==> config.mk <==
export PLATFORM = asap7
export DESIGN_NAME = timer_irq_ctrl
export DESIGN_NICKNAME = d
export VERILOG_FILES = /design/src/rtl/timer_pkg.sv /design/src/rtl/tc_edge_detect.sv /design/src/rtl/timer_irq_ctrl.sv
export SDC_FILE = /design/constraint.sdc
export NUM_CORES = 1
export LEC_CHECK = 0
export BUFFER_PORTS_ARGS = -buffer_cell BUFx4_ASAP7_75t_R
export CORE_ASPECT_RATIO = 0.5
export CORE_UTILIZATION = 25
export CORNER = WC
export CTS_CLUSTER_SIZE = 8
export DETAILED_ROUTE_END_ITERATION = 16
export HOLD_SLACK_MARGIN = 12.0
export SYNTH_ARGS = -nofsm -noshare
export SYNTH_HDL_FRONTEND = slang
export SYNTH_HIERARCHICAL = 1
export SYNTH_MINIMUM_KEEP_SIZE = 0
export SYNTH_SLANG_ARGS = --single-unit
==> constraint.sdc <==
# times in ps, capacitances in fF
create_clock -name clk -period 1100 [get_ports clk]
set_clock_uncertainty 20 [all_clocks]
set_input_delay 220 -clock clk [delete_from_list [all_inputs] [get_ports clk]]
set_output_delay 220 -clock clk [all_outputs]
set_load 0.5 [all_outputs]
==> src/rtl/timer_pkg.sv <==
// Shared types and width defaults for the timer interrupt controller.
package timer_pkg;

  localparam int TIMER_CNT_W = 10;
  localparam int TIMER_EVT_W = 8;

  typedef enum logic [1:0] {
    IDLE    = 2'd0,
    ARMED   = 2'd1,
    PENDING = 2'd2
  } timer_irq_state_e;

endpackage

==> src/rtl/tc_edge_detect.sv <==
// Rising-edge detector for the counter's level terminal_count.
// The history flop resets low, so a level already high at reset release is an edge.
module tc_edge_detect (
  input  logic clk,
  input  logic rst_n,
  input  logic tc_in,
  output logic evt_o
);

  logic tc_q, tc_d;

  always_comb tc_d = tc_in;

  always_ff @(posedge clk) begin
    if (!rst_n) tc_q <= 1'b0;
    else        tc_q <= tc_d;
  end

  assign evt_o = tc_in & ~tc_q;

endmodule

==> src/rtl/timer_irq_ctrl.sv <==
// Counts terminal-count events and raises a held interrupt every THRESHOLD events.
// Optional ack-timeout flag enabled by defining TIMER_IRQ_TIMEOUT_EN.
module timer_irq_ctrl
  import timer_pkg::*;
#(
  parameter int CNT_W       = TIMER_CNT_W,
  parameter int EVT_W       = TIMER_EVT_W,
  parameter int ACK_TIMEOUT = 256
) (
  input  logic             clk,
  input  logic             rst_n,
  input  logic             tc_in,
  input  logic [CNT_W-1:0] count_in,
  input  logic             cfg_valid,
  output logic             cfg_ready,
  input  logic [EVT_W-1:0] cfg_threshold,
  input  logic             cfg_periodic,
  input  logic             cfg_abort,
  output logic             irq_o,
  input  logic             irq_ack_i,
  output logic [EVT_W-1:0] evt_count_o,
  output logic [CNT_W-1:0] snap_o,
  output logic [EVT_W-1:0] missed_o,
  output logic             ovf_o,
  output logic             irq_timeout_o
);

  localparam logic [EVT_W-1:0] EVT_ONE = EVT_W'(1);
  localparam logic [EVT_W-1:0] EVT_MAX = '1;

  timer_irq_state_e state_q, state_d;
  logic [EVT_W-1:0] thr_q, thr_d;
  logic             periodic_q, periodic_d;
  logic [EVT_W-1:0] evt_cnt_q, evt_cnt_d;
  logic [CNT_W-1:0] snap_q, snap_d;
  logic [EVT_W-1:0] missed_q, missed_d;
  logic             ovf_q, ovf_d;
  logic             evt, cfg_acc, pend_entry;
  logic [EVT_W-1:0] evt_inc;

  tc_edge_detect u_tc_edge (
    .clk   (clk),
    .rst_n (rst_n),
    .tc_in (tc_in),
    .evt_o (evt)
  );

  assign cfg_ready = (state_q == IDLE);
  assign evt_inc   = evt_cnt_q + EVT_ONE;

  always_comb begin
    state_d    = state_q;
    thr_d      = thr_q;
    periodic_d = periodic_q;
    evt_cnt_d  = evt_cnt_q;
    snap_d     = snap_q;
    missed_d   = missed_q;
    ovf_d      = ovf_q;
    cfg_acc    = 1'b0;
    pend_entry = 1'b0;
    if (cfg_abort) begin
      state_d   = IDLE;
      evt_cnt_d = '0;
    end else begin
      case (state_q)
        IDLE: if (cfg_valid) begin
          cfg_acc    = 1'b1;
          thr_d      = (cfg_threshold == '0) ? EVT_ONE : cfg_threshold;
          periodic_d = cfg_periodic;
          evt_cnt_d  = '0;
          missed_d   = '0;
          ovf_d      = 1'b0;
          state_d    = ARMED;
        end
        ARMED: if (evt) begin
          if (evt_inc == thr_q) begin
            evt_cnt_d  = thr_q;
            snap_d     = count_in;
            state_d    = PENDING;
            pend_entry = 1'b1;
          end else begin
            evt_cnt_d = evt_inc;
          end
        end
        PENDING: begin
          if (irq_ack_i) begin
            if (!periodic_q) begin
              state_d = IDLE;
            end else if (evt) begin
              // Coincident event opens the next period; with threshold 1 it is a fresh interrupt.
              evt_cnt_d = EVT_ONE;
              if (thr_q == EVT_ONE) begin
                snap_d     = count_in;
                pend_entry = 1'b1;
              end else begin
                state_d = ARMED;
              end
            end else begin
              evt_cnt_d = '0;
              state_d   = ARMED;
            end
          end else if (evt) begin
            if (missed_q != EVT_MAX) missed_d = missed_q + EVT_ONE;
            ovf_d = 1'b1;
          end
        end
        default: state_d = IDLE;
      endcase
    end
  end

  always_ff @(posedge clk) begin
    if (!rst_n) begin
      state_q    <= IDLE;
      thr_q      <= EVT_ONE;
      periodic_q <= 1'b0;
      evt_cnt_q  <= '0;
      snap_q     <= '0;
      missed_q   <= '0;
      ovf_q      <= 1'b0;
    end else begin
      state_q    <= state_d;
      thr_q      <= thr_d;
      periodic_q <= periodic_d;
      evt_cnt_q  <= evt_cnt_d;
      snap_q     <= snap_d;
      missed_q   <= missed_d;
      ovf_q      <= ovf_d;
    end
  end

`ifdef TIMER_IRQ_TIMEOUT_EN
  localparam int TO_W = $clog2(ACK_TIMEOUT + 1);
  localparam logic [TO_W-1:0] TO_MAX = TO_W'(ACK_TIMEOUT);

  logic [TO_W-1:0] to_cnt_q, to_cnt_d, to_inc;
  logic            to_flag_q, to_flag_d;

  assign to_inc = to_cnt_q + TO_W'(1);

  always_comb begin
    to_cnt_d  = to_cnt_q;
    to_flag_d = to_flag_q;
    if (cfg_acc) to_flag_d = 1'b0;
    if (pend_entry) begin
      to_cnt_d = '0;
    end else if (state_q == PENDING && to_cnt_q != TO_MAX) begin
      to_cnt_d = to_inc;
      if (to_inc == TO_MAX) to_flag_d = 1'b1;
    end
  end

  always_ff @(posedge clk) begin
    if (!rst_n) begin
      to_cnt_q  <= '0;
      to_flag_q <= 1'b0;
    end else begin
      to_cnt_q  <= to_cnt_d;
      to_flag_q <= to_flag_d;
    end
  end

  assign irq_timeout_o = to_flag_q;
`else
  logic [31:0] unused_ack_timeout;
  logic        unused_cfg_acc;
  assign unused_ack_timeout = 32'(ACK_TIMEOUT);
  assign unused_cfg_acc     = cfg_acc;
  assign irq_timeout_o      = 1'b0;
`endif

  assign irq_o       = (state_q == PENDING);
  assign evt_count_o = evt_cnt_q;
  assign snap_o      = snap_q;
  assign missed_o    = missed_q;
  assign ovf_o       = ovf_q;

endmodule

==> asap7_excerpts/config.mk <==
# Some lines of asap7/config.mk
# The design's config.mk overrides what is set with ?=.
export DONT_USE_CELLS          = *x1p*_ASAP7* *xp*_ASAP7*
export DONT_USE_CELLS          += SDF* ICG*
export MIN_ROUTING_LAYER       ?= M2
export MIN_CLK_ROUTING_LAYER   ?= M4
export MAX_ROUTING_LAYER       ?= M7
==> asap7_excerpts/tech.lef <==
# Some lines of asap7/lef/asap7_tech_1x_201209.lef
LAYER M1
  TYPE ROUTING ;
  DIRECTION VERTICAL ;
  PITCH 0.036 ;
  WIDTH 0.018 ;
END M1
LAYER M2
  TYPE ROUTING ;
  DIRECTION HORIZONTAL ;
  WIDTH 0.018 ;
  PITCH 0.045 0.036 ;
END M2
LAYER M3
  TYPE ROUTING ;
  DIRECTION VERTICAL ;
  PITCH 0.036 ;
  WIDTH 0.018 ;
END M3
LAYER M4
  TYPE ROUTING ;
  DIRECTION HORIZONTAL ;
  PITCH 0.048 ;
  WIDTH 0.024 ;
END M4
LAYER M5
  TYPE ROUTING ;
  DIRECTION VERTICAL ;
  PITCH 0.048 ;
  WIDTH 0.024 ;
END M5
LAYER M6
  TYPE ROUTING ;
  DIRECTION HORIZONTAL ;
  PITCH 0.064 ;
  WIDTH 0.032 ;
END M6
LAYER M7
  TYPE ROUTING ;
  DIRECTION VERTICAL ;
  PITCH 0.064 ;
  WIDTH 0.032 ;
  TYPE ROUTING ;
  DIRECTION VERTICAL ;
END M7
# Some lines of asap7/lef/asap7sc7p5t_28_R_1x_220121a.lef
SITE asap7sc7p5t
  CLASS CORE ;
  SIZE 0.054 BY 0.270 ;
END asap7sc7p5t
==> asap7_excerpts/setRC.tcl <==
# Some lines of asap7/setRC.tcl
# kohm/um and fF/um, for estimates until the routed wires are extracted.
set_layer_rc -layer M2 -resistance 4.62311E-02 -capacitance 1.84542E-01
set_layer_rc -layer M3 -resistance 3.63251E-02 -capacitance 1.53955E-01
set_layer_rc -layer M4 -resistance 2.03083E-02 -capacitance 1.89434E-01
set_layer_rc -layer M5 -resistance 1.93005E-02 -capacitance 1.71593E-01
set_layer_rc -layer M6 -resistance 1.18619E-02 -capacitance 1.76146E-01
set_layer_rc -layer M7 -resistance 1.25311E-02 -capacitance 1.47030E-01
set_wire_rc -signal -resistance 3.23151E-02 -capacitance 1.73323E-01
set_wire_rc -clock -resistance 5.13971E-02 -capacitance 1.44549E-01
==> asap7_excerpts/cells.lib <==
/* Excerpt of the cell library that the flow read, with its values unchanged. Cells: for some kinds
   of gate, the type with the most instances after synthesis of the first run. It also covers part
   of the worst setup path after synthesis of the first run. Some of that path's arcs have their
   delay table, in full. Of an arc's conditions, only those that set its delay on the path are kept.
   All files have the units and conditions of the first. Everything else is left out. */
/* asap7/lib/NLDM/asap7sc7p5t_INVBUF_RVT_SS_nldm_220122.lib.gz */
library (asap7sc7p5t_INVBUF_RVT_SS_nldm_211120) {
  delay_model : table_lookup;
  capacitive_load_unit (1,ff);
  leakage_power_unit : "1pW";
  time_unit : "1ps";
  voltage_unit : "1V";
  nom_temperature : 100;
  nom_voltage : 0.63;
  operating_conditions (PVT_0P63V_100C) {
    process : 1;
    temperature : 100;
    voltage : 0.63;
  }
  lu_table_template (delay_template_7x7_x1) {
    variable_1 : input_net_transition;
    variable_2 : total_output_net_capacitance;
  }
  cell (BUFx2_ASAP7_75t_R) {
    area : 0.0729;
    leakage_power () {
      value : 1885.9;
    }
    pin (Y) {
      direction : output;
      function : "A";
      max_capacitance : 92.16;
    }
    pin (A) {
      direction : input;
      capacitance : 0.5065;
      rise_capacitance : 0.5065;
      fall_capacitance : 0.506375;
    }
  }
  cell (INVx1_ASAP7_75t_R) {
    area : 0.04374;
    leakage_power () {
      value : 707.158;
    }
    pin (Y) {
      direction : output;
      function : "!A";
      max_capacitance : 46.08;
      timing () {
        related_pin : "A";
        timing_sense : negative_unate;
        timing_type : combinational;
        cell_fall (delay_template_7x7_x1) {
          index_1 ("5, 10, 20, 40, 80, 160, 320");
          index_2 ("0.72, 1.44, 2.88, 5.76, 11.52, 23.04, 46.08");
          values ( \
            "8.10077, 11.6397, 18.61, 32.5206, 60.4052, 116.053, 227.272", \
            "10.0385, 13.475, 20.5114, 34.4091, 62.2385, 117.783, 229.035", \
            "13.3213, 17.2632, 24.2587, 38.2193, 66.037, 121.527, 232.688", \
            "17.9629, 23.5335, 31.9242, 45.8725, 73.6283, 129.002, 240.03", \
            "24.2246, 32.2549, 44.0278, 61.344, 89.3587, 144.255, 254.776", \
            "32.7812, 43.8698, 60.0924, 84.6722, 119.795, 176.055, 286.655", \
            "43.8774, 59.4999, 82.2933, 116.631, 166.354, 236.966, 349.355" \
          );
        }
      }
    }
    pin (A) {
      direction : input;
      capacitance : 0.578766;
      rise_capacitance : 0.578766;
      fall_capacitance : 0.578112;
    }
  }
}
/* asap7/lib/NLDM/asap7sc7p5t_OA_RVT_SS_nldm_211120.lib.gz */
library (asap7sc7p5t_OA_RVT_SS_nldm_211120) {
  lu_table_template (delay_template_7x7_x1) {
    variable_1 : input_net_transition;
    variable_2 : total_output_net_capacitance;
  }
  cell (OA211x2_ASAP7_75t_R) {
    area : 0.11664;
    leakage_power () {
      value : 2244.72;
    }
    pin (Y) {
      direction : output;
      function : "(A1 * B * C) + (A2 * B * C)";
      max_capacitance : 92.16;
    }
    pin (A1) {
      direction : input;
      capacitance : 0.452518;
      rise_capacitance : 0.450054;
      fall_capacitance : 0.452518;
    }
    pin (A2) {
      direction : input;
      capacitance : 0.481403;
      rise_capacitance : 0.481403;
      fall_capacitance : 0.480953;
    }
    pin (B) {
      direction : input;
      capacitance : 0.364942;
      rise_capacitance : 0.364942;
      fall_capacitance : 0.359935;
    }
    pin (C) {
      direction : input;
      capacitance : 0.375156;
      rise_capacitance : 0.375156;
      fall_capacitance : 0.368269;
    }
  }
  cell (OA31x2_ASAP7_75t_R) {
    area : 0.2187;
    pin (Y) {
      direction : output;
      function : "(A1 * B1) + (A2 * B1) + (A3 * B1)";
      max_capacitance : 92.16;
      timing () {
        related_pin : "B1";
        timing_sense : positive_unate;
        timing_type : combinational;
        when : "(A1 * !A2 * !A3)";
        cell_fall (delay_template_7x7_x1) {
          index_1 ("5, 10, 20, 40, 80, 160, 320");
          index_2 ("1.44, 2.88, 5.76, 11.52, 23.04, 46.08, 92.16");
          values ( \
            "40.5532, 46.7344, 56.3993, 72.4207, 101.36, 157.455, 269.083", \
            "42.1689, 48.3477, 58.014, 74.0373, 102.979, 159.072, 270.703", \
            "45.6866, 51.8657, 61.5282, 77.5592, 106.506, 162.605, 274.243", \
            "53.2874, 59.4536, 69.1139, 85.1577, 114.117, 170.222, 281.867", \
            "67.2996, 73.4581, 83.2214, 99.2506, 128.288, 184.376, 296.067", \
            "88.3647, 95.3237, 105.812, 122.551, 151.848, 207.938, 319.595", \
            "116.716, 124.616, 136.4, 154.442, 184.495, 241.174, 352.549" \
          );
        }
      }
    }
    pin (A1) {
      direction : input;
      capacitance : 0.82115;
      rise_capacitance : 0.811199;
      fall_capacitance : 0.82115;
    }
    pin (A2) {
      direction : input;
      capacitance : 0.825409;
      rise_capacitance : 0.817764;
      fall_capacitance : 0.825409;
    }
    pin (A3) {
      direction : input;
      capacitance : 1.00409;
      rise_capacitance : 1.00409;
      fall_capacitance : 1.00095;
    }
    pin (B1) {
      direction : input;
      capacitance : 0.466158;
      rise_capacitance : 0.466158;
      fall_capacitance : 0.460457;
    }
  }
}
/* asap7/lib/NLDM/asap7sc7p5t_SEQ_RVT_SS_nldm_220123.lib */
library (asap7sc7p5t_SEQ_RVT_SS_nldm_220123) {
  cell (DFFHQNx1_ASAP7_75t_R) {
    area : 0.2916;
    leakage_power () {
      value : 3148.24;
    }
    pin (QN) {
      direction : output;
      function : "IQN";
      max_capacitance : 46.08;
    }
    pin (CLK) {
      direction : input;
      capacitance : 0.446638;
      rise_capacitance : 0.446567;
      fall_capacitance : 0.446638;
    }
    pin (D) {
      direction : input;
      capacitance : 0.524726;
      rise_capacitance : 0.524726;
      fall_capacitance : 0.518657;
    }
    ff (IQN,IQNN) {
      clocked_on : "CLK";
      next_state : "!D";
    }
  }
}
/* asap7/lib/NLDM/asap7sc7p5t_SIMPLE_RVT_SS_nldm_211120.lib.gz */
library (asap7sc7p5t_SIMPLE_RVT_SS_nldm_211120) {
  cell (NAND2x1_ASAP7_75t_R) {
    area : 0.08748;
    leakage_power () {
      value : 1019.9;
    }
    pin (Y) {
      direction : output;
      function : "(!A) + (!B)";
      max_capacitance : 46.08;
    }
    pin (A) {
      direction : input;
      capacitance : 0.924899;
      rise_capacitance : 0.924899;
      fall_capacitance : 0.89242;
    }
    pin (B) {
      direction : input;
      capacitance : 0.924444;
      rise_capacitance : 0.924352;
      fall_capacitance : 0.924444;
    }
  }
}
# Use of the excerpt's cells after synthesis of the first run

Instances and area:

| cell                          | count | total area (µm²) |
|---|---|---|
| INVx1                         | 41    | 1.793 |
| DFFHQNx1                      | 39    | 11.372 |
| NAND2x1                       | 31    | 2.712 |
| BUFx2                         | 27    | 1.968 |
| OA211x2                       | 14    | 1.633 |
| OA31x2                        | 1     | 0.219 |
| types not in the excerpt (26) | 129   | 15.309 |
| total                         | 282   | 35.007 |

# Worst setup path after synthesis of the first run, arc by arc

No wires, ideal clock.

Path type: input-to-reg
Arrival at the input port: 220.0 ps

Arc by arc:

| cell    | arc     | transitions  | input slew (ps) | fanout | output load (fF) | cell delay (ps) | arrival at the output (ps) |
|---|---|---|---|---|---|---|---|
| AND2x4  | B to Y  | rise to rise | 0.0             | 4      | 2.48             | 24.5            | 244.5 |
| INVx1   | A to Y  | rise to fall | 17.0            | 3      | 1.49             | 16.4            | 260.9 |
| OR5x1   | D to Y  | fall to fall | 18.8            | 2      | 0.92             | 74.4            | 335.2 |
| OR5x1   | D to Y  | fall to fall | 28.6            | 2      | 0.97             | 76.5            | 411.7 |
| OA31x2  | B1 to Y | fall to fall | 28.9            | 1      | 1.12             | 47.7            | 459.4 |
| BUFx6f  | A to Y  | fall to fall | 19.0            | 10     | 8.49             | 34.5            | 493.9 |
| OA221x2 | A2 to Y | fall to fall | 21.5            | 1      | 0.52             | 54.8            | 548.7 |

Arrival: 548.7 ps
Data required time: 1069.7 ps
Path slack: 521.0 ps

==> results of run 1 <==
## worst min-delay path: cells and delay by family, from the launching register on
family	cells	cell delay, ps
compound gates	1	16
simple gates	1	25
flops	1	88
## synthesized netlist by cell type
master / number / area, sq um
AND2x4: 2 / 0.2916
AND2x2: 9 / 0.7873
AO221x1: 1 / 0.1458
OA221x2: 10 / 2.333
XOR2x2: 6 / 0.9623
AND5x1: 1 / 0.1166
OR3x1: 10 / 0.8748
AND3x1: 8 / 0.6998
XNOR2x2: 4 / 0.6415
XNOR2x1: 1 / 0.1750
BUFx3: 3 / 0.2624
AO31x2: 1 / 0.2333
OAI21x1: 6 / 0.6998
TIELOx1: 1 / 0.04374
NOR2x1: 3 / 0.2624
OA31x2: 1 / 0.2187
OA21x2: 10 / 1.021
NAND2x1: 31 / 2.712
INVx1: 41 / 1.793
BUFx2: 27 / 1.968
AOI21x1: 10 / 1.166
AND4x1: 1 / 0.1021
OA211x2: 14 / 1.633
AO21x1: 13 / 1.137
NOR3x1: 2 / 0.3208
OR4x1: 10 / 1.021
OR2x2: 3 / 0.2624
AO32x1: 2 / 0.2333
DFFHQNx1: 39 / 11.37
NAND3x1: 2 / 0.3208
OR5x1: 9 / 1.050
BUFx6f: 1 / 0.1458
## registers in the layout (all words and copies together), names as in the netlist
signal          count
snap_o             10
evt_count_o         8
missed_o            8
thr_q               8
state_q             2
ovf_o               1
periodic_q          1
u_tc_edge/tc_q      1
## power by group through the flow
stage                     clock [mW]  combinational [mW]  sequential (mW)
after CTS                     0.0263              0.0107           0.0350
after floorplan                    0             0.00831           0.0361
after global placement             0              0.0107           0.0364
after global routing          0.0272              0.0111           0.0351
final                         0.0260              0.0106           0.0350
after detailed placement           0              0.0106           0.0364
## cell families after synthesis
group,Yosys count,synth area share [%]
AO/OA/AOI/OAI,68,25.20
XOR/XNOR,11,5.081
buffers and inverters,72,11.91
flip-flops,39,32.49
other,1,0.1249
AND/OR/NAND/NOR,91,25.20
## worst max path at each step
stage	slack (ps)	from	endpoint	cells past startpoint
6_report	451	state_q[1]$_SDFFE_PP0P_	irq_o	3
5_1_grt	434	state_q[1]$_SDFFE_PP0P_	irq_o	3
4_1_cts	451	state_q[1]$_SDFFE_PP0P_	irq_o	3
3_5_place_dp	369	tc_in	snap_o[5]$_SDFFE_PN0P_	7
3_3_place_gp	373	tc_in	snap_o[4]$_SDFFE_PN0P_	7
2_1_floorplan	521	tc_in	snap_o[0]$_SDFFE_PN0P_	7
## cell type report
class | instances | area, sq um | area share, %
Inverter | 41 | 1.793 | 4.387
Timing Repair Buffer | 53 | 5.409 | 13.23
Tie cell | 1 | 0.04374 | 0.1070
Sequential cell | 39 | 11.37 | 27.82
Clock inverter | 2 | 0.1458 | 0.3566
Multi-Input combinational cell | 170 | 19.42 | 47.50
Tap cell | 60 | 1.750 | 4.280
Clock buffer | 6 | 0.9477 | 2.318
## through the flow
step	cell area, sq um	hold WS (ps)
finish	40.88	83.08
global route	40.88	88.67
CTS	40.88	83.97
detailed placement	39.79	83.68
global placement	39.79	83.50
floorplan	35.01	79.85
## routing by layer
layer | track usage [%] | vias up | wire, um
M3 | 8.399 | 105 | 334
M5 | 1.899 | 0 | 40
M2 | 10.52 | 1353 | 305
M7 | 0 | - | 0
M6 | 0 | 0 | 0
M1 | - | 1012 | -
M4 | 1.120 | 51 | 33
==> results.ini, run 1 <==
[cts]
cts_tree=done
clk_latency_ps=81
post-cts-setup-buffers=0
cts_root_buffer=BUFx4
path_clk_slew_ps=39
cts.sinks=39
post_cts_resized=0
numCtsBuffers=5
ctsHtreeMaxLevel=2
cts_hold_buf=0
clk_path_buf_depth=2

[pwr]
power.switching_mw=0.01739
p_clk_share_pct=36.3
totalPowerFinal_mw=0.07163
p_leak_nw=573.7
internal_power_mw=0.05366
p_comb_share_pct=14.8
power_frac_seq_pct=48.9
ir_drop_uv=652.1
switching_share_pct=24.28
p_per_area_nw_per_um2=1752

[run]
drv_cap=0

[setup_path]
cp.arrival_ps=409
path_cells=INVx1 -> AND2x2 -> BUFx4
end_kind=primary output
max_stage_delay_ps=136
crit_family=flip-flops
timing.rr.end=snap_o[5]$_SDFFE_PN0P_
crit_slowest_cell=DFFHQNx1
rr_startpoint=state_q[0]$_SDFFE_PP0P_
critPathBufInv=2
worst-path-max-fanout=12
reg2reg_setup_slack_ps=485
crit_type=register to primary output
rr_worst_depth=5
cp-start-kind=register
cp.required_ps=860

[floorplan]
core_sq_um=135.2
start_util_pct=25.90
die-area_sq_um=194.2
ioPinCount=55
fp.dieH_um=10.37
die_x_um=18.73
rows=30

[placement]
place_hpwl_um=550.8
place_congestion=0.5345
place.port_buffers=53
dp.cells=364
pre_cts_ws_ps=369.4

[yosys]
syn_nets=307
netlist_instances=282
synth.distinct_cells=32
ys_seq_area_share_pct=32.49
synth-seq-cells=39
yosysWarnings=33
synth_area_sq_um=35.01
avgSynthCellArea_sq_um=0.1241

[sta]
max_slew_margin_pct=16.04
drv_slew=0
setup-tns-final_ps=0
fin_crit_ps=648.8
max_freq_mhz=1541
post-route-period-util_pct=58.98
worstMarginPinSlew_ps=268.7
hold_viol=0
rsz0062_at_grt=no
setup_viol=0
layout_setup_ws_ps=451.2

[drt]
vias=2521
drt-total-wl_um=713
dr.first_iter.drc_count=88
ant_nets=0
dr.pass1.iters=3
post_drt_wl_per_cell_um=1.917
vias_per_cell=6.777
drc_errors=0

[worst_hold_path]
worstHoldStart=missed_o[7]$_SDFFE_PN0P_
hp-class=register to register
hold_end=missed_o[7]$_SDFFE_PN0P_
hold_depth=2

[global_route]
grt_pass1_wl_um=1132
grt-ovfl-total=0
grt_max_degree=31
grt_pass1_vias=2314
grt.total_usage_pct=4.486

[cells_and_area]
final_common_cell=BUFx4
diodes=0
fillerInstances=608
fin_util_pct=30.25
area_growth_pct=16.78
drive_gt1_share_pct=38.78
final_cell_mix=BUFx4 (58), INVx1 (41), DFFHQNx1 (39), NAND2x1 (31), OA211x2 (14)
nNetsFinal=336
fin_cells=372

[status]
status=finished, final reports clean

Note: power is estimated with default switching activity, not from simulation.
==> run 2: changes to the inputs <==
clock period = 570 ps   (was 1100 ps; I/O delays follow)
==> results.ini, run 2 (same netlist as run 1, synthesis figures left out) <==
[status]
status=finished, final reports clean

[sta]
rsz0062_at_grt=no
post-route-period-util_pct=90.48
drv_slew=0
worstMarginPinSlew_ps=114.2
max_slew_margin_pct=64.33
setup-tns-final_ps=0
max_freq_mhz=1939
hold_viol=0
setup_viol=0
fin_crit_ps=515.7

[pwr]
switching_share_pct=23.03
p_clk_share_pct=36.7
internal_power_mw=0.1060
power.switching_mw=0.03190
ir_drop_uv=995.9
totalPowerFinal_mw=0.1385
p_leak_nw=592.0
p_per_area_nw_per_um2=3320
p_comb_share_pct=14.8
power_frac_seq_pct=48.5

[floorplan]
rows=30
fp.dieH_um=10.37
ioPinCount=55
die-area_sq_um=194.2
core_sq_um=135.2
start_util_pct=25.90
die_x_um=18.73

[cts]
ctsHtreeMaxLevel=2
cts_root_buffer=BUFx4
cts.sinks=39
clk_path_buf_depth=2
cts_tree=done
post_cts_resized=0
post-cts-setup-buffers=0
cts_hold_buf=0
clk_latency_ps=80
path_clk_slew_ps=37
numCtsBuffers=5

[placement]
place_hpwl_um=568.5
place_congestion=0.5504
place.port_buffers=53
dp.cells=375
postPlaceCellArea_sq_um=40.61

[cells_and_area]
drive_gt1_share_pct=40.87
largest_reg_flops=10
final_cell_mix=BUFx4 (58), INVx1 (41), DFFHQNx1 (39), NAND2x1 (31), OA211x2 (14)
area_growth_pct=19.20
final_common_cell=BUFx4
nNetsFinal=347
diodes=0
fin_cells=383
fin_util_pct=30.87
design_area_sq_um=41.73

[setup_path]
cpMostUsedCell=BUFx2
reg2reg_setup_slack_ps=54
timing.rr.end=snap_o[3]$_SDFFE_PN0P_
end_kind=register
rr_worst_depth=7
rr_startpoint=evt_count_o[3]$_SDFFE_PP0P_
cp-start-kind=register
worst-path-max-fanout=10
path_cells=BUFx2 -> OR4x1 -> XNOR2x2 -> OR5x1 -> NOR3x1 -> BUFx2 -> OA221x2
crit_type=register to register
cp.arrival_ps=558
cp.required_ps=612
max_stage_delay_ps=90
crit_slowest_cell=OR5x1

[worst_hold_path]
worstHoldStart=tc_in
hp-class=primary input to register
hold_end=u_tc_edge/tc_q$_SDFF_PN0_
hold_depth=2

[global_route]
grt.total_usage_pct=4.584
grt_max_degree=31
grt_pass1_wl_um=1167
grt-ovfl-total=0
grt_pass1_vias=2430

[drt]
post_drt_wl_per_cell_um=1.885
ant_nets=0
drc_errors=0
drt-total-wl_um=722
top_layer_used=M5
dr.pass1.iters=4
vias_per_cell=6.715
wl_m2_um=307
dr.first_iter.drc_count=47
vias=2572
route.m4.wl_um=39
m3_length_um=339

[run]
drv_cap=0

## run 2: cell count changes in the layout (fill, tap and decap cells not counted)
cell / before / now
INVx3: 2 / 0
BUFx10: 0 / 3
BUFx24: 1 / 0
BUFx3: 0 / 1
BUFx2: 0 / 10
## run 2: routing by layer
layer	up-vias	global-route usage [%]
M3	125	8.589
M6	0	0
M1	1034	-
M2	1360	10.90
M7	-	0
M4	53	1.141
M5	0	1.750
## run 2: per-stage QoR
stage               hold WS [ps]  setup WS, ps
floorplan                  79.85         52.71
global placement           85.56         45.85
detailed placement         85.25         40.99
CTS                        52.02         55.56
global route               48.96         38.93
finish                     52.63         54.27
## run 2: cell type report
type | instances | area [sq um]
multi-input combinational | 170 | 19.42
clock buffer | 8 | 1.123
tap | 60 | 1.750
fill | 615 | 93.43
sequential | 39 | 11.37
inverter | 41 | 1.793
timing repair buffer | 64 | 6.226
tie | 1 | 0.04374
## run 2: worst max path at each step
| stage | start | endpoint | slack, ps | cells past startpoint |
|---|---|---|---|---|
| 6_report | evt_count_o[3]$_SDFFE_PP0P_ | snap_o[3]$_SDFFE_PN0P_ | 54 | 7 |
| 5_1_grt | evt_count_o[4]$_SDFFE_PP0P_ | snap_o[1]$_SDFFE_PN0P_ | 39 | 6 |
| 4_1_cts | evt_count_o[3]$_SDFFE_PP0P_ | snap_o[4]$_SDFFE_PN0P_ | 56 | 7 |
| 3_5_place_dp | tc_in | snap_o[4]$_SDFFE_PN0P_ | 41 | 7 |
| 3_3_place_gp | tc_in | snap_o[4]$_SDFFE_PN0P_ | 46 | 7 |
| 2_1_floorplan | evt_count_o[3]$_SDFFE_PP0P_ | snap_o[0]$_SDFFE_PN0P_ | 53 | 7 |
## run 2: power by group through the flow
stage	combinational [mW]	sequential, mW	clock (mW)
2_1_floorplan	0.0157	0.0695	0
4_1_cts	0.0207	0.0672	0.0515
6_report	0.0206	0.0672	0.0508
3_3_place_gp	0.0207	0.0698	0
5_1_grt	0.0216	0.0672	0.0537
3_5_place_dp	0.0206	0.0698	0
## run 2: worst max-delay path, delay by kind of cell, from the launching register on
kind / cells / cell delay (ps)
AND/OR/NAND/NOR: 3 / 186
buffers and inverters: 2 / 115
flip-flops: 1 / 85
XOR/XNOR: 1 / 45
AO/OA/AOI/OAI: 1 / 43
